[src/rtl/a2x_copro15_regs.sv]
// Coprocessor-15 style control register block: cache configuration, region maps,
// a fault FIFO with sticky overflow, and a request/acknowledge cache-flush handshake.
module a2x_copro15_regs #(
  parameter int          REGION_BITS = 32,
  parameter int          FAULT_DEPTH = 4,
  parameter logic [31:0] COPRO_ID    = 32'h4156_0301
) (
  input  logic                   i_clk,
  input  logic                   i_rst,
  input  logic                   i_fetch_stall,
  input  logic [3:0]             i_copro_crn,
  input  logic [1:0]             i_copro_operation,
  input  logic [31:0]            i_copro_write_data,
  input  logic                   i_fault,
  input  logic [7:0]             i_fault_status,
  input  logic [31:0]            i_fault_address,
  input  logic                   i_cache_flush_ack,
  output logic [31:0]            o_copro_read_data,
  output logic [2:0]             o_cache_control,
  output logic [REGION_BITS-1:0] o_cacheable_area,
  output logic [REGION_BITS-1:0] o_updateable_area,
  output logic [REGION_BITS-1:0] o_disruptive_area,
  output logic                   o_cache_flush,
  output logic                   o_fault_overflow
);

  localparam int          PW        = $clog2(FAULT_DEPTH);
  localparam int          CW        = PW + 1;
  localparam logic [31:0] INFO_WORD = {16'd0, 8'(FAULT_DEPTH), 2'd0, 6'(REGION_BITS)};

  typedef enum logic {IDLE, REQ} flush_state_t;

  flush_state_t           state_q, state_d;
  logic [2:0]             cache_control_q, cache_control_d;
  logic [REGION_BITS-1:0] cacheable_q, cacheable_d;
  logic [REGION_BITS-1:0] updateable_q, updateable_d;
  logic [REGION_BITS-1:0] disruptive_q, disruptive_d;
  logic [PW-1:0]          wr_ptr_q, wr_ptr_d, rd_ptr_q, rd_ptr_d;
  logic [CW-1:0]          count_q, count_d;
  logic                   overflow_q, overflow_d;
  logic [31:0]            read_data_q, read_data_d;

  logic [7:0]             status_mem [FAULT_DEPTH];
  logic [31:0]            addr_mem   [FAULT_DEPTH];

  logic wr, flush_wr, pop_req, push_req, empty, full, do_pop, do_push;
  logic [7:0]  head_status;
  logic [31:0] head_address;

  always_comb begin
    wr       = !i_fetch_stall && (i_copro_operation == 2'd2);
    flush_wr = wr && (i_copro_crn == 4'd1);
    pop_req  = wr && (i_copro_crn == 4'd6);
    push_req = !i_fetch_stall && i_fault;
    empty    = (count_q == '0);
    full     = (count_q == CW'(FAULT_DEPTH));
    do_pop   = pop_req && !empty;
    // A pop in the same cycle frees the slot, so a push into a full queue still lands.
    do_push  = push_req && (!full || do_pop);
    head_status  = empty ? 8'd0  : status_mem[rd_ptr_q];
    head_address = empty ? 32'd0 : addr_mem[rd_ptr_q];
  end

  always_comb begin
    cache_control_d = cache_control_q;
    cacheable_d     = cacheable_q;
    updateable_d    = updateable_q;
    disruptive_d    = disruptive_q;
    if (wr) begin
      case (i_copro_crn)
        4'd2:    cache_control_d = i_copro_write_data[2:0];
        4'd3:    cacheable_d     = i_copro_write_data[REGION_BITS-1:0];
        4'd4:    updateable_d    = i_copro_write_data[REGION_BITS-1:0];
        4'd5:    disruptive_d    = i_copro_write_data[REGION_BITS-1:0];
        default: ;
      endcase
    end
  end

  always_comb begin
    wr_ptr_d = do_push ? wr_ptr_q + PW'(1) : wr_ptr_q;
    rd_ptr_d = do_pop  ? rd_ptr_q + PW'(1) : rd_ptr_q;
    count_d  = count_q + CW'(do_push) - CW'(do_pop);
    overflow_d = overflow_q;
    if (pop_req && i_copro_write_data[31])
      overflow_d = 1'b0;
    if (push_req && full && !do_pop)
      overflow_d = 1'b1;
  end

  always_comb begin
    read_data_d = read_data_q;
    if (!i_fetch_stall) begin
      case (i_copro_crn)
        4'd0:    read_data_d = COPRO_ID;
        4'd2:    read_data_d = {29'd0, cache_control_q};
        4'd3:    read_data_d = 32'(cacheable_q);
        4'd4:    read_data_d = 32'(updateable_q);
        4'd5:    read_data_d = 32'(disruptive_q);
        4'd6:    read_data_d = {overflow_q, 7'd0, 8'(count_q), 8'd0, head_status};
        4'd7:    read_data_d = head_address;
        4'd8:    read_data_d = INFO_WORD;
        default: read_data_d = 32'd0;
      endcase
    end
  end

  always_comb begin
    state_d = state_q;
    case (state_q)
      IDLE:    if (flush_wr) state_d = REQ;
      // A fresh request arriving with the ack keeps the handshake open.
      REQ:     if (i_cache_flush_ack && !flush_wr) state_d = IDLE;
      default: state_d = IDLE;
    endcase
  end

  always_ff @(posedge i_clk or posedge i_rst) begin
    if (i_rst) begin
      state_q         <= IDLE;
      cache_control_q <= '0;
      cacheable_q     <= '0;
      updateable_q    <= '0;
      disruptive_q    <= '0;
      wr_ptr_q        <= '0;
      rd_ptr_q        <= '0;
      count_q         <= '0;
      overflow_q      <= 1'b0;
      read_data_q     <= '0;
    end else begin
      state_q         <= state_d;
      cache_control_q <= cache_control_d;
      cacheable_q     <= cacheable_d;
      updateable_q    <= updateable_d;
      disruptive_q    <= disruptive_d;
      wr_ptr_q        <= wr_ptr_d;
      rd_ptr_q        <= rd_ptr_d;
      count_q         <= count_d;
      overflow_q      <= overflow_d;
      read_data_q     <= read_data_d;
    end
  end

  always_ff @(posedge i_clk) begin
    if (do_push) begin
      status_mem[wr_ptr_q] <= i_fault_status;
      addr_mem[wr_ptr_q]   <= i_fault_address;
    end
  end

  assign o_copro_read_data = read_data_q;
  assign o_cache_control   = cache_control_q;
  assign o_cacheable_area  = cacheable_q;
  assign o_updateable_area = updateable_q;
  assign o_disruptive_area = disruptive_q;
  assign o_cache_flush     = (state_q == REQ);
  assign o_fault_overflow  = overflow_q;

endmodule
[config.mk]
export PLATFORM = asap7
export DESIGN_NAME = a2x_copro15_regs
export DESIGN_NICKNAME = d
export VERILOG_FILES = /design/src/rtl/a2x_copro15_regs.sv
export SDC_FILE = /design/constraint.sdc
export NUM_CORES = 1
export LEC_CHECK = 0
export ABC_AREA = 1
export BUFFER_PORTS_ARGS = -buffer_cell BUFx2_ASAP7_75t_R
export CAP_MARGIN = 25
export CORE_MARGIN = 1
export CORE_UTILIZATION = 50
export CORNER = WC
export CTS_BUF_LIST = BUFx16f_ASAP7_75t_R
export DETAILED_ROUTE_END_ITERATION = 8
export GPL_ROUTABILITY_DRIVEN = 0
export PLACE_DENSITY = 0.68
export SYNTH_ARGS = -nofsm -noshare
export SYNTH_HDL_FRONTEND = slang
export SYNTH_SLANG_ARGS = --single-unit
export TNS_END_PERCENT = 50
[constraint.sdc]
# times in ps, capacitances in fF
create_clock -name i_clk -period 1725 [get_ports i_clk]
set_input_delay 258.75 -clock i_clk [delete_from_list [all_inputs] [get_ports i_clk]]
set_output_delay 258.75 -clock i_clk [all_outputs]
set_load 1 [all_outputs]
==> run_results.csv <==
group,metric,value,unit
global_routing,grt_start_max_net_pins,85,
setup_path,slowest_delay,144,ps
min_path,hp-class,"reg2reg",
cts,clk_pin_slew,22,ps
route,wl_per_cell,2.34,µm
synth,synth-seq-area-share,44.2,%
setup_path,crit_required,1807,ps
power,p_int,0.406,mW
setup_path,cp_slowest_cell,"BUFx2",
floorplanning,die_area,540,µm²
synth,syn_area_per_cell,0.127,µm²
route,drt-vias-per-instance,7.27,
cts,cts_buffers,18,
synth,ys_ff_latch,300,
cells_and_area,antenna_cells,0,
setup_path,rrSetupSlack,1030,ps
synth,syn_area,226,µm²
setup_path,reg2reg_depth,6,
placed_design,io_buffers,215,
setup_path,worstPathMaxFanout,84,
cells_and_area,final_nets,2131,
setup_path,critical_path_class,"in2reg",
timing,worst_pin_slew,277,ps
setup_path,critPathTopFamily,"buffers and inverters",
timing,rsz0062_at_grt,"no",
placed_design,dp_slack,647,ps
cts,post-cts-setup-buffers,0,
floorplanning,initial_core_util,50.6,%
setup_path,cp_num_cells,9,
cts,ctsResizeCount,0,
synth,synth_cell_type_count,31,
power,power.leakage,2510,nW
timing,whs,90.1,ps
setup_path,path_buf_inv,4,
floorplanning,die_w,23.2,µm
power,p_switching,0.229,mW
timing,layout_setup_ws,722,ps
timing,skew,11.3,ps
cts,root_buffer,"BUFx16f",
synth,synth_cells,1770,
cts,clockBufferDepth,3,
power,ir_drop,1110,µV
cts,htreeDepth,1,
power,p_seq_share,42.5,%
route,drtAntennaViolNets,0,
floorplanning,fp.coreArea,446,µm²
power,power_frac_clock,18.7,%
run_status,status,"complete, no violations",
global_routing,grtUsageTotal,11.5,%
cts,clkLatencyLatePin,102,ps
run,drv_cap,0,
cells_and_area,area_delta_synth_final,11.3,%
floorplanning,fp-row-count,78,
setup_path,crit_arrival,1085,ps
timing,fmax,997,MHz
placed_design,hpwl,3580,µm
cts,cts.sinks,300,
route,wl,5190,µm
route,first_pass_iters,4,
timing,timing.slew.headroom,13.5,%
global_routing,overflow,0,
cts,cts-hold-fix-buffers,0,
timing,slew_viol_final,0,
route,wl_m3,2440,µm
timing,hold_violations,0,
route,vias,16100,
setup_path,critPathLaunchType,"primary input",
route,wl_m2,2060,µm
power,power_density,2540,nW/µm²
synth,yosysWarnings,1,
setup_path,endpoint_kind,"flop",
cells_and_area,multi_input_area,102,µm²
route,wl_m4,547,µm
setup_path,worstPathCellList,"BUFx2 > BUFx2 > NOR3x2 > NAND2x1 > AOI21x1 > BUFx5 > NAND3x2 > BUFx2 > OAI21x1",
timing,setup-tns-final,0,ps
setup_path,critPathMostFrequentCell,"BUFx2",
floorplanning,die_h,23.2,µm
cts,cts_tree,"built",
min_path,min_path_cells,3,
timing,setup_violations,0,
cells_and_area,regArea,99.7,µm²
timing,fin_crit,1003,ps
global_routing,grt_pass1_wl,7950,µm
global_routing,first_global_vias,14400,
cells_and_area,nFillCells,2431,
power,switching_share,36.0,%
floorplanning,ios,216,
timing,post-route-period-util,58.1,%
route,drc,0,
route,drtIter0Drc,369,
power,comb_power_share,38.9,%
cells_and_area,drive_above_1_share,17.4,%
route,maxUsedRoutingLayer,"M6",
## cell type report
class / instances / area share, %
clock inverter: 12 / 0.407
sequential: 300 / 39.7
clock buffer: 19 / 2.43
multi-input combinational: 1041 / 40.8
tie: 140 / 2.44
tap: 156 / 1.81
timing repair buffer: 236 / 6.92
inverter: 310 / 5.48
## power by group through the flow
stage               sequential [mW]  combinational (mW)  clock (mW)
floorplan                     0.272               0.216           0
global placement              0.275               0.245           0
detailed placement            0.276               0.247           0
CTS                           0.271               0.249       0.120
global route                  0.274               0.262       0.125
finish                        0.271               0.248       0.119
## registers in the layout, summed over array words and instances, names as in the netlist
signal,flops
o_cache_control,3
o_disruptive_area,32
wr_ptr_q,2
addr_mem,128
o_fault_overflow,1
status_mem,32
rd_ptr_q,2
o_cacheable_area,32
o_copro_read_data,32
count_q,3
o_updateable_area,32
o_cache_flush,1
## placed cells by master, fill, tap and decap left out, drive strengths merged
cell / count
AND2: 40
AND3: 3
AO21: 331
AO22: 22
AO32: 1
AOI21: 49
AOI211: 4
AOI22: 6
BUF: 255
CKINVDC: 1
DFFASRHQN: 140
DFFHQN: 160
FA: 1
INV: 321
NAND2: 118
NAND3: 5
NOR2: 146
NOR3: 2
OA21: 29
OAI21: 192
OAI22: 4
OR3: 82
TIEHI: 140
XOR2: 6
## metrics by stage
stage / util [%] / cell area, µm² / std cells / power, mW
detailed placement: 54.7 / 244 / 2183 / 0.523
floorplan: - / 232 / 1909 / 0.488
global placement: 54.7 / 244 / 2183 / 0.520
finish: 56.3 / 251 / 2214 / 0.638
global route: 56.3 / 251 / 2214 / 0.661
CTS: 56.3 / 251 / 2214 / 0.640
## kinds of logic (layout without fill, tap and decap cells)
logic type,count (synthesis),in the layout,synth area share [%]
xor+xnor,6,6,0.426
compound gates,638,638,28.9
other cells,1,140,0.0194
simple gates,396,396,16.0
flops,300,300,44.2
buf+inv,428,577,10.4
fa+ha+maj,1,1,0.0905
## layer usage
metal  GRT usage [%]  up-vias
M5              1.94        3
M1                 -     6067
M7                 0        -
M2              29.2     8887
M3              22.7      994
M4              2.26      142
M6                 0        0
## synthesized netlist by cell type
| library cell | instances | share of area (%) |
|---|---|---|
| AOI21x1 | 49 | 2.5 |
| NAND2x2 | 6 | 0.39 |
| BUFx2 | 85 | 2.7 |
| AOI22x1 | 6 | 0.39 |
| NOR2x1 | 143 | 5.5 |
| AO21x1 | 331 | 13 |
| XOR2x2 | 6 | 0.43 |
| TIEHIx1 | 1 | 0.019 |
| NOR3x2 | 1 | 0.13 |
| NOR3x1 | 1 | 0.071 |
| FAx1 | 1 | 0.090 |
| NOR2x2 | 3 | 0.19 |
| BUFx6f | 9 | 0.58 |
| NAND2x1 | 112 | 4.3 |
| AO32x1 | 1 | 0.052 |
| OR3x1 | 82 | 3.2 |
| BUFx4f | 7 | 0.36 |
| AO22x1 | 22 | 1.3 |
| NAND3x1 | 3 | 0.21 |
| BUFx3 | 17 | 0.66 |
| INVx2 | 4 | 0.10 |
| AND2x2 | 40 | 1.6 |
| OA21x2 | 29 | 1.3 |
| DFFHQNx1 | 160 | 21 |
| INVx1 | 306 | 5.9 |
| DFFASRHQNx1 | 140 | 24 |
| AOI211x1 | 4 | 0.31 |
| OAI22x1 | 4 | 0.26 |
| OAI21x1 | 192 | 9.9 |
| AND3x1 | 3 | 0.12 |
| NAND3x2 | 2 | 0.26 |
## worst register-to-register path: cells and delay by family, from the launching register on
kind / cells / stage delay [ps]
buffers and inverters: 3 / 378
AND/OR/NAND/NOR: 3 / 211
flip-flops: 1 / 81
## worst paths after layout
path / from / to
worst max-delay path: i_fetch_stall / addr_mem[2][25]
worst min-delay path: addr_mem[3][12] / addr_mem[3][12]
worst max register to register: wr_ptr_q[1] / addr_mem[1][24]
worst min register to register: addr_mem[3][12] / addr_mem[3][12]
max in group asynchronous: i_rst / o_copro_read_data[0]
min in group asynchronous: i_rst / o_disruptive_area[20]
Note: power is estimated with default switching activity, not from simulation.
